$ cat config.mk
export PLATFORM = asap7
export DESIGN_NAME = mealy_link_sched
export DESIGN_NICKNAME = d
export VERILOG_FILES = /design/src/rtl/mealy_link_sched.sv
export SDC_FILE = /design/constraint.sdc
export NUM_CORES = 1
export LEC_CHECK = 0
export ABC_CLOCK_PERIOD_IN_PS = 315
export BUFFER_PORTS_ARGS = -buffer_cell BUFx2_ASAP7_75t_R
export CORE_MARGIN = 1
export CORE_UTILIZATION = 35
export CORNER = TC
export DETAILED_ROUTE_END_ITERATION = 16
export GPL_ROUTABILITY_DRIVEN = 0
export GPL_TIMING_DRIVEN = 0
export PLACE_DENSITY_LB_ADDON = 0.08
export SYNTH_ARGS = -nofsm -noshare
export SYNTH_HDL_FRONTEND = slang
export SYNTH_SLANG_ARGS = --single-unit
$ cat constraint.sdc
# times in ps, capacitances in fF
create_clock -name C -period 315 [get_ports C]
set_clock_uncertainty 10 [all_clocks]
set_input_delay 47.25 -clock C [delete_from_list [all_inputs] [get_ports C]]
set_output_delay 47.25 -clock C [all_outputs]
set_load 5 [all_outputs]
$ cat src/rtl/mealy_link_sched.sv
// Purpose: round-robin arbiter that serializes one requester's W-bit word onto a shared S/D decoder link and returns the decoder's Y.
// Latency: 1 cycle from grant decision to first S bit; W+3 cycles minimum IDLE-to-IDLE; R wait bounded by TMO cycles.
// Backpressure: requests wait while the link is busy or the decoder reports non-idle (DecQ != 0); losers stay pending.
//
// Ports:
//   C, aR              clock (rising edge) and synchronous active-high reset
//   Req, Word          per-requester request level and flattened W-bit words (requester i at [i*W +: W])
//   Gnt, Done          one-hot grant (SHIFT through DONE) and one-cycle completion pulse
//   Result, Err        captured Y (held until next capture) and timeout flag (valid with Done)
//   SOut, DOut         serial strobe and MSB-first data to the decoder
//   RIn, YIn, DecQ     decoder R pulse, Y output and state (0 = idle)
//   DecClr             decoder reset request; Busy high whenever not IDLE
module mealy_link_sched #(
    parameter int NREQ = 4,
    parameter int W    = 4,
    parameter int TMO  = 8
) (
    input  logic              C,
    input  logic              aR,
    input  logic [NREQ-1:0]   Req,
    input  logic [NREQ*W-1:0] Word,
    output logic [NREQ-1:0]   Gnt,
    output logic [NREQ-1:0]   Done,
    output logic              Result,
    output logic              Err,
    output logic              SOut,
    output logic              DOut,
    input  logic              RIn,
    input  logic              YIn,
    input  logic [1:0]        DecQ,
    output logic              DecClr,
    output logic              Busy
);

    localparam int PW = $clog2(NREQ);
    localparam int CW = (W > 1) ? $clog2(W) : 1;

    typedef enum logic [2:0] {
        IDLE,
        SHIFT,
        TERM,
        WAIT,
        DONE
    } state_t;

    state_t          state;
    logic [PW-1:0]   ptr;
    logic [PW-1:0]   gIdx;
    logic [W-1:0]    shreg;
    logic [CW-1:0]   cnt;
    logic [7:0]      tmo;
    logic            decClrQ;

    logic            winFound;
    logic [PW-1:0]   winIdx;
    logic [PW-1:0]   candIdx;
    logic [W-1:0]    words [NREQ];

    always_comb begin
        for (int i = 0; i < NREQ; i++) begin
            words[i] = Word[i*W +: W];
        end
    end

    // Rotating priority: the search begins just after the last completed winner,
    // so ptr only moves on a finished transaction (aborts do not consume a turn).
    always_comb begin
        winFound = 1'b0;
        winIdx   = '0;
        candIdx  = '0;
        for (int k = 1; k <= NREQ; k++) begin
            candIdx = PW'((int'(ptr) + k) % NREQ);
            if (!winFound && Req[candIdx]) begin
                winFound = 1'b1;
                winIdx   = candIdx;
            end
        end
    end

    // The shift register drains to zero after W shifts; gating with SOut keeps
    // D quiet outside SHIFT regardless.
    assign DOut = SOut & shreg[W-1];

    // Decoder clear covers every cycle reset is asserted (combinational term)
    // plus one registered cycle after release or after a timeout.
    assign DecClr = aR | decClrQ;

    always_ff @(posedge C) begin
        if (aR) begin
            state   <= IDLE;
            ptr     <= PW'(NREQ - 1);
            gIdx    <= '0;
            shreg   <= '0;
            cnt     <= '0;
            tmo     <= '0;
            Gnt     <= '0;
            Done    <= '0;
            Result  <= 1'b0;
            Err     <= 1'b0;
            SOut    <= 1'b0;
            Busy    <= 1'b0;
            decClrQ <= 1'b1;
        end else begin
            decClrQ <= 1'b0;
            Done    <= '0;
            case (state)
                IDLE: begin
                    if (winFound && DecQ == 2'd0) begin
                        state <= SHIFT;
                        gIdx  <= winIdx;
                        Gnt   <= NREQ'(1) << winIdx;
                        shreg <= words[winIdx];
                        cnt   <= '0;
                        SOut  <= 1'b1;
                        Busy  <= 1'b1;
                    end
                end
                SHIFT: begin
                    shreg <= shreg << 1;
                    cnt   <= cnt + 1'b1;
                    if (cnt == CW'(W - 1)) begin
                        state <= TERM;
                        SOut  <= 1'b0;
                    end
                end
                TERM: begin
                    if (RIn) begin
                        Result <= YIn;
                        Err    <= 1'b0;
                        Done   <= Gnt;
                        state  <= DONE;
                    end else begin
                        tmo   <= '0;
                        state <= WAIT;
                    end
                end
                WAIT: begin
                    // A late R on the timeout cycle still counts as success.
                    if (RIn) begin
                        Result <= YIn;
                        Err    <= 1'b0;
                        Done   <= Gnt;
                        state  <= DONE;
                    end else if (tmo == 8'(TMO - 1)) begin
                        Result  <= 1'b0;
                        Err     <= 1'b1;
                        Done    <= Gnt;
                        decClrQ <= 1'b1;
                        state   <= DONE;
                    end else begin
                        tmo <= tmo + 8'd1;
                    end
                end
                DONE: begin
                    ptr   <= gIdx;
                    Gnt   <= '0;
                    Err   <= 1'b0;
                    Busy  <= 1'b0;
                    state <= IDLE;
                end
                default: begin
                    state <= IDLE;
                    Gnt   <= '0;
                    SOut  <= 1'b0;
                    Busy  <= 1'b0;
                end
            endcase
        end
    end

endmodule

$ cat asap7_excerpts/config.mk
# Some lines of asap7/config.mk
# A value set with ?= is a default, which the design's own settings replace.
export DONT_USE_CELLS          = *x1p*_ASAP7* *xp*_ASAP7*
export DONT_USE_CELLS          += SDF* ICG*
export IO_PLACER_H             ?= M4
export IO_PLACER_V             ?= M5
export MIN_ROUTING_LAYER       ?= M2
export MIN_CLK_ROUTING_LAYER   ?= M4
export MAX_ROUTING_LAYER       ?= M7
$ cat asap7_excerpts/tech.lef
# Some lines of asap7/lef/asap7_tech_1x_201209.lef
LAYER M2
  TYPE ROUTING ;
  DIRECTION HORIZONTAL ;
  WIDTH 0.018 ;
  PITCH 0.045 0.036 ;
END M2
LAYER M3
  TYPE ROUTING ;
  DIRECTION VERTICAL ;
  PITCH 0.036 ;
  WIDTH 0.018 ;
END M3
LAYER M4
  TYPE ROUTING ;
  DIRECTION HORIZONTAL ;
  PITCH 0.048 ;
  WIDTH 0.024 ;
END M4
LAYER M5
  TYPE ROUTING ;
  DIRECTION VERTICAL ;
  PITCH 0.048 ;
  WIDTH 0.024 ;
END M5
LAYER M6
  TYPE ROUTING ;
  DIRECTION HORIZONTAL ;
  PITCH 0.064 ;
  WIDTH 0.032 ;
END M6
LAYER M7
  TYPE ROUTING ;
  DIRECTION VERTICAL ;
  PITCH 0.064 ;
  WIDTH 0.032 ;
  TYPE ROUTING ;
  DIRECTION VERTICAL ;
END M7
# Some lines of asap7/lef/asap7sc7p5t_28_R_1x_220121a.lef
SITE asap7sc7p5t
  CLASS CORE ;
  SIZE 0.054 BY 0.270 ;
END asap7sc7p5t
$ cat asap7_excerpts/setRC.tcl
# Some lines of asap7/setRC.tcl
# kohm/um and fF/um, for estimates until the routed wires are extracted.
set_layer_rc -layer M2 -resistance 4.62311E-02 -capacitance 1.84542E-01
set_layer_rc -layer M3 -resistance 3.63251E-02 -capacitance 1.53955E-01
set_layer_rc -layer M4 -resistance 2.03083E-02 -capacitance 1.89434E-01
set_layer_rc -layer M5 -resistance 1.93005E-02 -capacitance 1.71593E-01
set_layer_rc -layer M6 -resistance 1.18619E-02 -capacitance 1.76146E-01
set_layer_rc -layer M7 -resistance 1.25311E-02 -capacitance 1.47030E-01
set_wire_rc -signal -resistance 3.23151E-02 -capacitance 1.73323E-01
set_wire_rc -clock -resistance 5.13971E-02 -capacitance 1.44549E-01
$ cat asap7_excerpts/cells.lib
/* Parts of the Liberty data used for synthesis and timing (excerpt, values as in the source). It
   holds, for a selection of cell families, the type with the most total area after synthesis of the
   first run. Some cells of the worst setup path after synthesis of the first run are included. Some
   of that path's arcs have their delay table, with only the index points near the path's slews and
   loads. All files have the units and conditions of the first. Other cells, attributes and tables
   are omitted. */
/* asap7/lib/NLDM/asap7sc7p5t_AO_RVT_TT_nldm_211120.lib.gz */
library (asap7sc7p5t_AO_RVT_TT_nldm_211120) {
  delay_model : table_lookup;
  capacitive_load_unit (1,ff);
  leakage_power_unit : "1pW";
  time_unit : "1ps";
  voltage_unit : "1V";
  input_threshold_pct_fall : 50;
  input_threshold_pct_rise : 50;
  nom_temperature : 25;
  nom_voltage : 0.7;
  output_threshold_pct_fall : 50;
  output_threshold_pct_rise : 50;
  slew_lower_threshold_pct_fall : 10;
  slew_lower_threshold_pct_rise : 10;
  slew_upper_threshold_pct_fall : 90;
  slew_upper_threshold_pct_rise : 90;
  operating_conditions (PVT_0P7V_25C) {
    process : 1;
    temperature : 25;
    voltage : 0.7;
  }
  lu_table_template (delay_template_7x7_x1) {
    variable_1 : input_net_transition;
    variable_2 : total_output_net_capacitance;
  }
  cell (AOI21x1_ASAP7_75t_R) {
    area : 0.11664;
    pin (Y) {
      direction : output;
      function : "(!A1 * !B) + (!A2 * !B)";
      timing () {
        related_pin : "A2";
        timing_sense : negative_unate;
        timing_type : combinational;
        cell_fall (delay_template_7x7_x1) {
          index_1 ("20, 40, 80");
          index_2 ("1.44, 2.88, 5.76");
          values ( \
            "13.3614, 17.7008, 25.9404", \
            "16.7794, 21.8327, 30.7354", \
            "21.5903, 27.9274, 38.5339" \
          );
        }
      }
    }
    pin (A1) {
      direction : input;
      capacitance : 1.11252;
    }
    pin (A2) {
      direction : input;
      capacitance : 0.963289;
    }
    pin (B) {
      direction : input;
      capacitance : 1.13437;
    }
  }
}
/* asap7/lib/NLDM/asap7sc7p5t_INVBUF_RVT_TT_nldm_220122.lib.gz */
library (asap7sc7p5t_INVBUF_RVT_TT_nldm_211120) {
  cell (INVx1_ASAP7_75t_R) {
    area : 0.04374;
    leakage_power () {
      value : 51.1588;
    }
    pin (Y) {
      direction : output;
      function : "!A";
    }
    pin (A) {
      direction : input;
      capacitance : 0.619928;
    }
  }
}
/* asap7/lib/NLDM/asap7sc7p5t_SEQ_RVT_TT_nldm_220123.lib */
library (asap7sc7p5t_SEQ_RVT_TT_nldm_220123) {
  cell (DFFHQNx1_ASAP7_75t_R) {
    area : 0.2916;
    leakage_power () {
      value : 229.737;
    }
    pin (QN) {
      direction : output;
      function : "IQN";
    }
    pin (CLK) {
      direction : input;
      capacitance : 0.474736;
    }
    pin (D) {
      direction : input;
      capacitance : 0.558822;
    }
    ff (IQN,IQNN) {
      clocked_on : "CLK";
      next_state : "!D";
    }
  }
}
/* asap7/lib/NLDM/asap7sc7p5t_SIMPLE_RVT_TT_nldm_211120.lib.gz */
library (asap7sc7p5t_SIMPLE_RVT_TT_nldm_211120) {
  lu_table_template (delay_template_7x7_x1) {
    variable_1 : input_net_transition;
    variable_2 : total_output_net_capacitance;
  }
  cell (AND3x2_ASAP7_75t_R) {
    area : 0.10206;
    pin (Y) {
      direction : output;
      function : "(A * B * C)";
      timing () {
        related_pin : "B";
        timing_sense : positive_unate;
        timing_type : combinational;
        cell_rise (delay_template_7x7_x1) {
          index_1 ("20, 40");
          index_2 ("1.44, 2.88");
          values ( \
            "31.3807, 35.5937", \
            "35.785, 40.0174" \
          );
        }
      }
    }
    pin (A) {
      direction : input;
      capacitance : 0.590458;
    }
    pin (B) {
      direction : input;
      capacitance : 0.550805;
    }
    pin (C) {
      direction : input;
      capacitance : 0.584114;
    }
  }
  cell (NOR2x1_ASAP7_75t_R) {
    area : 0.08748;
    leakage_power () {
      value : 82.0628;
    }
    pin (Y) {
      direction : output;
      function : "(!A * !B)";
    }
    pin (A) {
      direction : input;
      capacitance : 1.00136;
    }
    pin (B) {
      direction : input;
      capacitance : 1.01718;
    }
  }
  cell (NOR3x2_ASAP7_75t_R) {
    area : 0.2916;
    pin (Y) {
      direction : output;
      function : "(!A * !B * !C)";
      timing () {
        related_pin : "A";
        timing_sense : negative_unate;
        timing_type : combinational;
        cell_rise (delay_template_7x7_x1) {
          index_1 ("40, 80");
          index_2 ("2.88, 5.76, 11.52");
          values ( \
            "20.843, 28.2476, 40.1291", \
            "26.3064, 35.9364, 51.3083" \
          );
        }
      }
    }
    pin (A) {
      direction : input;
      capacitance : 2.66285;
    }
    pin (B) {
      direction : input;
      capacitance : 2.60414;
    }
    pin (C) {
      direction : input;
      capacitance : 2.40228;
    }
  }
  cell (OR3x2_ASAP7_75t_R) {
    area : 0.10206;
    pin (Y) {
      direction : output;
      function : "(A) + (B) + (C)";
      timing () {
        related_pin : "C";
        timing_sense : positive_unate;
        timing_type : combinational;
        cell_fall (delay_template_7x7_x1) {
          index_1 ("20, 40");
          index_2 ("2.88, 5.76");
          values ( \
            "42.3487, 48.9779", \
            "46.2295, 52.843" \
          );
        }
      }
    }
    pin (A) {
      direction : input;
      capacitance : 0.59146;
    }
    pin (B) {
      direction : input;
      capacitance : 0.551112;
    }
    pin (C) {
      direction : input;
      capacitance : 0.58047;
    }
  }
}
After elaboration in Yosys (flattened, before gate mapping)
Index checks and enable logic that the tools add are counted.
{"block": "word_totals", "wordCells": 119, "input_bits": 26, "out_inout_bits": 14, "ff_bits": 34}
{"block": "classes", "add_sub_neg": 6, "mux": 54, "magnitude_cmp": 5, "eq_ne": 13, "reduce_logical": 22, "bitwise_logic": 5, "n_shift": 1}
{"cell": "$mux 4", "n": 7}
{"cell": "$mux 8", "n": 3}
{"cell": "$pmux 4 s2", "n": 3}
{"cell": "$mux 1", "n": 19}
{"cell": "$pmux 8 s2", "n": 1}
{"cell": "$mux 3", "n": 5}
{"cell": "$lt 2x3->1 const B", "n": 4}
{"cell": "$ne 2x2->1 const B", "n": 6}
{"cell": "$pmux 3 s4", "n": 1}
{"cell": "$reduce_and 3->1", "n": 4}
{"cell": "$mux 2", "n": 5}
{"cell": "$add 8x1->8 const B", "n": 1}
{"cell": "$bmux 1 s2", "n": 4}
{"cell": "$bmux 4 s2", "n": 1}
{"cell": "$eq 8x3->1 const B", "n": 1}
{"cell": "$add 2x1->2 const B", "n": 3}
{"cell": "$eq 3x2->1 const B", "n": 2}
{"cell": "$pmux 1 s3", "n": 2}
{"cell": "$reduce_and 2->1", "n": 3}
{"cell": "$reduce_or 3->1", "n": 2}
{"cell": "$add 2x2->2 const B", "n": 2}
{"cell": "$logic_and 1x1->1", "n": 4}
{"cell": "$pmux 1 s2", "n": 2}
{"cell": "$pmux 2 s2", "n": 1}
{"cell": "other kinds (16)", "n": 20}

Depth between registers and ports, before layout
Gate-level depths: netlist of the first run.
{"block": "depth", "depth_word": 19, "mapped_depth": 7}

Worst setup path before layout of the first run
No wires, ideal clock.
{"block": "synth_timing", "path_kind": "register -> register", "start": "reg tmo[0]", "end": "reg Done[0]", "setup_ps": 20.7, "required_time_ps": 284.3, "arrival_ps": 236.1, "stages_incl_launch_ff": 7, "setup_slack_ps": 48.2, "cell_sequence": "DFFHQNx1 -> NOR3x2 -> AND3x2 -> AOI21x1 -> BUFx3 -> OR3x2 -> NOR2x1"}
{"block": "synth_via", "elab_chain_len": 4}
{"element": "start, declared", "line_no": "51", "source": "logic [7:0] tmo;"}
{"element": "start signal, assigned", "line_no": "151", "source": "tmo <= tmo + 8'd1;"}
{"element": "$eq 8x3->1", "line_no": "144", "source": "end else if (tmo == 8'(TMO - 1)) begin"}
{"element": "$mux 4", "line_no": "144"}
{"element": "$mux 4", "line_no": "139", "source": "if (RIn) begin"}
{"element": "$pmux 4 s2", "line_no": "106", "source": "case (state)"}
{"element": "end signal, assigned", "line_no": "130", "source": "Done <= Gnt;"}
{"element": "end signal, assigned", "line_no": "142", "source": "Done <= Gnt;"}
{"element": "end signal, assigned", "line_no": "147", "source": "Done <= Gnt;"}
{"element": "end, declared", "line_no": "23", "source": "output logic [NREQ-1:0] Done,"}
No other way between the ends.
A chain may end at the register's enable or synchronous reset.

Worst setup path in the final report of the first run
Ends and elaborated chain as after synthesis.

Cells and area after synthesis of the first run, for the excerpt's cell types
{"lib_cell": "DFFHQNx1", "n": 34, "area_um2": 9.914}
{"lib_cell": "INVx1", "n": 36, "area_um2": 1.575}
{"lib_cell": "NOR2x1", "n": 17, "area_um2": 1.487}
{"lib_cell": "AOI21x1", "n": 5, "area_um2": 0.583}
{"lib_cell": "NOR3x2", "n": 1, "area_um2": 0.292}
{"lib_cell": "AND3x2", "n": 2, "area_um2": 0.204}
{"lib_cell": "OR3x2", "n": 1, "area_um2": 0.102}
{"lib_cell": "types not in the excerpt (29)", "n": 127, "area_um2": 13.341}
{"lib_cell": "all cells", "n": 223, "area_um2": 27.498}

Worst setup path after synthesis of the first run, arc by arc
No wires, ideal clock.
{"block": "synth_launch", "path_kind": "register -> register", "launch_clock_arrival_ps": 0.0}
{"lib_cell": "DFFHQNx1", "pins": "CLK to QN", "edge_in_out": "rise to fall", "input_transition_ps": 0.0, "fanout": 5, "output_load_fF": 5.01, "cell_delay_ps": 66.4, "out_arrival_ps": 66.4}
{"lib_cell": "NOR3x2", "pins": "A to Y", "edge_in_out": "fall to rise", "input_transition_ps": 48.4, "fanout": 6, "output_load_fF": 4.32, "cell_delay_ps": 25.9, "out_arrival_ps": 92.3}
{"lib_cell": "AND3x2", "pins": "B to Y", "edge_in_out": "rise to rise", "input_transition_ps": 35.2, "fanout": 4, "output_load_fF": 2.64, "cell_delay_ps": 38.3, "out_arrival_ps": 130.6}
{"lib_cell": "AOI21x1", "pins": "A2 to Y", "edge_in_out": "rise to fall", "input_transition_ps": 20.2, "fanout": 3, "output_load_fF": 1.76, "cell_delay_ps": 14.4, "out_arrival_ps": 145.0}
{"lib_cell": "BUFx3", "pins": "A to Y", "edge_in_out": "fall to fall", "input_transition_ps": 22.0, "fanout": 10, "output_load_fF": 8.38, "cell_delay_ps": 31.6, "out_arrival_ps": 176.6}
{"lib_cell": "OR3x2", "pins": "C to Y", "edge_in_out": "fall to fall", "input_transition_ps": 23.3, "fanout": 5, "output_load_fF": 4.68, "cell_delay_ps": 47.1, "out_arrival_ps": 223.7}
{"lib_cell": "NOR2x1", "pins": "B to Y", "edge_in_out": "fall to rise", "input_transition_ps": 25.7, "fanout": 1, "output_load_fF": 0.56, "cell_delay_ps": 12.4, "out_arrival_ps": 236.1}
{"block": "synth_path_end", "arrival_ps": 236.1, "required_time_ps": 284.3, "setup_slack_ps": 48.2}

==> impl_metrics.py, run 1 <==
metrics = {
    "synthesis": {
        "synth_nets": 249,
        "ys_seq_area_frac": 0.361,
        "ys_seq_elements": 34,
        "synth.cell_area_um2": 27.5,
        "synthArstFlopShare": 0,
        "ys.flop_type": "DFFHQNx1",
        "yosysWarningCount": 1,
        "synth_area_per_cell_um2": 0.123,
        "synth_cell_types": 36,
        "syn_inst": 223,
    },
    "floorplan": {
        "die_area_um2": 118,
        "die_h_um": 10.9,
        "ios": 40,
        "core_area_um2": 76.0,
        "start_util": 0.362,
        "die_x_um": 10.9,
        "floorplan.rows": 32,
    },
    "drt": {
        "drt_wl_total_um": 535,
        "vias": 2000,
        "drt_iter0_markers": 36,
        "viasPerCell": 6.01,
        "ant_nets": 0,
        "firstDrtPassIters": 3,
        "drc": 0,
        "wl_per_cell_um": 1.61,
    },
    "run_status": {
        "outcome": "complete, no violations",
    },
    "timing": {
        "tightest_slew_ps": 64.2,
        "hold_viol_final": 0,
        "fmax_mhz": 3470,
        "maxSlewHeadroom": 0.799,
        "fin_hold_ws_ps": 16.2,
        "setup_violations": 0,
        "fin_crit_sh": 0.914,
        "drv_slew": 0,
        "grt_setup_unrepaired": "no",
        "setup_ws_ps": 27.2,
        "setup-tns-final_ps": 0,
        "finalCriticalPeriod_ps": 288,
    },
    "setup_path": {
        "worst_path_max_delay_cell": "DFFHQNx1",
        "crit_path_max_incr_delay_ps": 79,
        "crit_required_ps": 345,
        "worst_setup_path_start_kind": "flip-flop",
        "worst-setup-path-type": "reg2reg",
        "worstPathArrival_ps": 318,
        "cp_max_fo": 10,
        "crit_chain": "NOR3x2, AND3x2, AOI21x1, BUFx3, OR3x2, NOR2x1",
        "cp-end-kind": "flip-flop",
    },
    "final_layout": {
        "finish.utilization": 0.437,
        "register_area_um2": 9.91,
        "stdcell_area_um2": 33.3,
        "final_layout_size_suffix_gt1_frac": 0.383,
        "num_antenna_cells": 0,
        "area_growth_pct": 20.9,
        "fin_nets": 294,
        "nFillCells": 434,
        "final_cells": 333,
        "multiInputGateArea_um2": 15.1,
    },
    "global_route": {
        "grt_overflow": 0,
        "grt_pass1_wl_um": 882,
        "grt_max_degree": 12,
        "grt_use_total": 0.0570,
        "grt_pass1_vias": 1967,
    },
    "cts": {
        "cts.sinks": 34,
        "cts_setup_buffers": 0,
        "cts_hold_buffers": 0,
        "clockBufferDepth": 2,
        "clockRootBuffer": "BUFx2",
        "cts-buffers-inserted": 5,
        "clock_latency_ps": 53,
        "cts.htree.levels": 2,
        "clk_pin_slew_ps": 35,
        "cts.repair.resized": 0,
        "cts_tree": "done",
    },
    "place": {
        "placed_cells": 325,
        "port_buffers": 38,
        "dp.final_hpwl_um": 419,
        "place_ws_ps": 28.5,
        "post_dp_cell_area_um2": 32.1,
    },
    "power": {
        "total_power_uw": 304,
        "power.leakage_nw": 29.8,
        "ir_drop_mv": 2.67,
        "p_per_area_mw_per_mm2": 9140,
    },
    "hold_path": {
        "holdCritPathClass": "in2reg",
    },
    "flow_run": {
        "maxCapViolations": 0,
    },
}
metal layers:
layer	routed length [um]	global-route usage	vias to the layer above
M2	227	0.124	1049
M1	-	-	848
M7	0	0	-
M4	36	0.0221	27
M5	24	0.0243	0
M6	0	0	0
M3	247	0.109	76
final cells by class:
type | count | share of cell area
Sequential cell | 34 | 0.298
Timing Repair Buffer | 38 | 0.0833
Clock buffer | 8 | 0.0338
Buffer | 9 | 0.0276
Tap cell | 64 | 0.0561
Inverter | 36 | 0.0473
Multi-Input combinational cell | 144 | 0.454
synthesized netlist by cell type, types with 3 or more instances:
| master | number | area [um2] |
|---|---|---|
| OAI21x1 | 6 | 0.700 |
| AOI21x1 | 5 | 0.583 |
| BUFx2 | 5 | 0.365 |
| AO32x1 | 4 | 0.467 |
| OAI22x1 | 5 | 0.729 |
| NAND2x1 | 14 | 1.22 |
| AND3x1 | 9 | 0.787 |
| INVx1 | 36 | 1.57 |
| AND4x1 | 4 | 0.408 |
| OR4x1 | 3 | 0.306 |
| AO21x1 | 16 | 1.40 |
| DFFHQNx1 | 34 | 9.91 |
| OR3x1 | 9 | 0.787 |
| AND2x2 | 7 | 0.612 |
| OR2x2 | 9 | 0.787 |
| OA21x2 | 11 | 1.12 |
| NOR2x1 | 17 | 1.49 |
| OA211x2 | 6 | 0.700 |
flip-flops by register name, indices dropped and copies added (netlist names), 2 cells and up:
signal	cells
shreg	4
ptr	2
gIdx	2
tmo	8
Gnt	4
cnt	2
Done	4
state	3
critical path, delay by kind of cell (launching register included):
family	cells	cell delay, ps
AND/OR/NAND/NOR	4	132
AO/OA/AOI/OAI	1	16
flip-flops	1	79
buffers and inverters	1	35
logic make-up (layout without fill, tap and decap cells):
| kind of cell | count (synthesis) | after routing | synth area share |
|---|---|---|---|
| AND/OR/NAND/NOR | 82 | 82 | 0.284 |
| flip-flops | 34 | 34 | 0.361 |
| AO/OA/AOI/OAI | 62 | 62 | 0.265 |
| buffers and inverters | 45 | 91 | 0.0907 |
placed cells by master (no fill, tap or decap), types with 2 or more instances in the layout:
cell	count
AO32x1	4
BUFx3	2
AND3x1	9
OAI22x1	5
BUFx4f	2
DFFHQNx1	34
AOI211x1	2
AND3x2	2
BUFx2	48
AND2x4	2
OA21x2	11
AO21x1	16
OR2x2	9
AND2x2	7
NAND2x1	14
OR4x1	3
OA211x2	6
INVx1	36
OR3x1	9
AND4x1	4
AO221x2	2
NOR2x1	17
OAI21x1	6
AOI21x1	5
final timing paths:
| path | from | cells past startpoint | endpoint | slack, ps |
|---|---|---|---|---|
| hold reg to reg | Gnt[0] | 1 | Done[0] | 44 |
| setup / recovery | tmo[0] | 6 | Done[0] | 27 |
| hold / removal | RIn | 3 | Err | 16 |
| setup reg to reg | tmo[0] | 6 | Done[0] | 27 |
where the power goes:
| group | switching [mW] | internal, mW | total [mW] |
|---|---|---|---|
| registers | 0.00352 | 0.133 | 0.137 |
| clock network | 0.0465 | 0.0665 | 0.113 |
| logic | 0.0285 | 0.0258 | 0.0543 |
Note: power is estimated with default switching activity, not from simulation.
==> run 2: changes to the inputs <==
Settings changed: PLACE_DENSITY set to 0.64, PLACE_DENSITY_LB_ADDON 0.08 to unset.
==> run 2 against run 1 <==
Sequential power is essentially flat. Critical endpoint is now Done[3]. Register-to-register slack about the same. Count of clock-buffer cells in the layout decreased by 1. Combinational power about the same. Total power is 5.3% higher. Critical path depth stayed put. Global-route usage shrank 0.14 points. Hold slack worse by 2.2 ps. Clock power is 14% higher. Highest routed layer unchanged. Utilization rose by 0.25 points. Largest power group unchanged. Die area unchanged.
==> impl_metrics.py, run 2 (synthesis results as in run 1) <==
metrics = {
    "run_status": {
        "outcome": "complete, no violations",
    },
    "setup_path": {
        "cp-end-kind": "flip-flop",
        "worstPathArrival_ps": 320,
        "worst_setup_path_start_kind": "flip-flop",
        "crit_chain": "NOR3x2, AND3x2, AOI21x1, BUFx3, OR3x2, NOR2x1",
        "crit_path_max_incr_delay_ps": 80,
        "critPathBufInv": 1,
        "regToRegSetupSlack_ps": 28,
        "crit_required_ps": 347,
        "worst-setup-path-type": "reg2reg",
        "cp_max_fo": 10,
        "critPathTopFamily": "simple AND/OR/NAND/NOR gates",
        "worst_path_max_delay_cell": "DFFHQNx1",
    },
    "drt": {
        "wl_per_cell_um": 1.55,
        "ant_nets": 0,
        "drt_iter0_markers": 28,
        "drt_wl_total_um": 517,
        "firstDrtPassIters": 2,
        "vias": 2004,
        "viasPerCell": 6.02,
        "drc": 0,
    },
    "timing": {
        "drv_slew": 0,
        "fin_crit_sh": 0.913,
        "setup-tns-final_ps": 0,
        "maxSlewHeadroom": 0.803,
        "tightest_slew_ps": 63.0,
        "grt_setup_unrepaired": "no",
        "setup_violations": 0,
        "hold_viol_final": 0,
        "fmax_mhz": 3480,
        "finalCriticalPeriod_ps": 287,
    },
    "cts": {
        "clk_pin_slew_ps": 38,
        "cts_hold_buffers": 0,
        "cts_setup_buffers": 0,
        "clockRootBuffer": "BUFx2",
        "cts.sinks": 34,
        "cts.htree.levels": 2,
        "clock_latency_ps": 54,
        "clockBufferDepth": 2,
        "cts_tree": "done",
        "cts.repair.resized": 0,
        "cts-buffers-inserted": 5,
    },
    "floorplan": {
        "die_x_um": 10.9,
        "die_area_um2": 118,
        "ios": 40,
        "floorplan.rows": 32,
        "start_util": 0.362,
        "die_h_um": 10.9,
        "core_area_um2": 76.0,
    },
    "hold_path": {
        "holdCritPathClass": "in2reg",
    },
    "flow_run": {
        "maxCapViolations": 0,
    },
    "final_layout": {
        "finish.utilization": 0.440,
        "top_register": "tmo",
        "nFillCells": 409,
        "final_layout_size_suffix_gt1_frac": 0.383,
        "area_growth_pct": 21.6,
        "layout_common_cells": "BUFx2, INVx1, DFFHQNx1, NOR2x1, AO21x1",
        "final_common_cell": "BUFx2",
        "fin_nets": 294,
        "largest_reg_flops": 8,
        "num_antenna_cells": 0,
    },
    "power": {
        "p_per_area_mw_per_mm2": 9570,
        "power.leakage_nw": 30.1,
        "ir_drop_mv": 2.67,
    },
    "place": {
        "dp.final_hpwl_um": 400,
        "port_buffers": 38,
    },
    "global_route": {
        "grt_pass1_vias": 1941,
        "grt_pass1_wl_um": 861,
        "grt_overflow": 0,
        "grt_use_total": 0.0557,
        "grt_max_degree": 13,
    },
}
==> run 2: through the flow <==
step                      instance area, um2  setup slack [ps]  instances  hold WS, ps  power (mW)
after floorplan                         27.5              48.2        223         45.9       0.185
after global placement                  32.1              29.2        325         49.0       0.197
after detailed placement                32.1              29.4        325         49.5       0.197
after CTS                               33.4              27.8        333         13.0       0.322
after global routing                    33.4              17.7        333         11.9       0.328
final                                   33.4              27.5        333         14.0       0.320
==> run 2: routing by layer <==
metal | GRT usage | wire length [um] | vias up
M1 | - | - | 848
M7 | 0 | 0 | -
M4 | 0.0231 | 43 | 21
M3 | 0.104 | 231 | 91
M5 | 0.0226 | 20 | 0
M6 | 0 | 0 | 0
M2 | 0.124 | 222 | 1044
==> run 2: report_power, final <==
group          total [mW]  internal [mW]  switching, mW
Clock               0.129         0.0802         0.0490
Combinational      0.0543         0.0258         0.0285
Sequential          0.137          0.133        0.00345
==> run 2: path summary, 6_finish.rpt <==
kind | startpoint | endpoint | cells after the start
setup reg to reg | tmo[0] | Done[3] | 6
hold / removal | RIn | Err | 3
setup / recovery | tmo[0] | Done[3] | 6
hold reg to reg | Gnt[0] | Done[0] | 1
==> run 2: cell type report <==
| class | count | area, um2 | share of cell area |
|---|---|---|---|
| timing repair buffer | 38 | 2.77 | 0.0828 |
| buffer | 9 | 0.919 | 0.0275 |
| clock buffer | 7 | 1.24 | 0.0371 |
| inverter | 36 | 1.57 | 0.0471 |
| sequential | 34 | 9.91 | 0.296 |
| clock inverter | 1 | 0.0729 | 0.00218 |
| tap | 64 | 1.87 | 0.0558 |
| multi-input combinational | 144 | 15.1 | 0.451 |
==> run 2: worst min-delay path: stages <==
cell and delay (ps):
BUFx2 20, OR4x1 20, AOI21x1 9
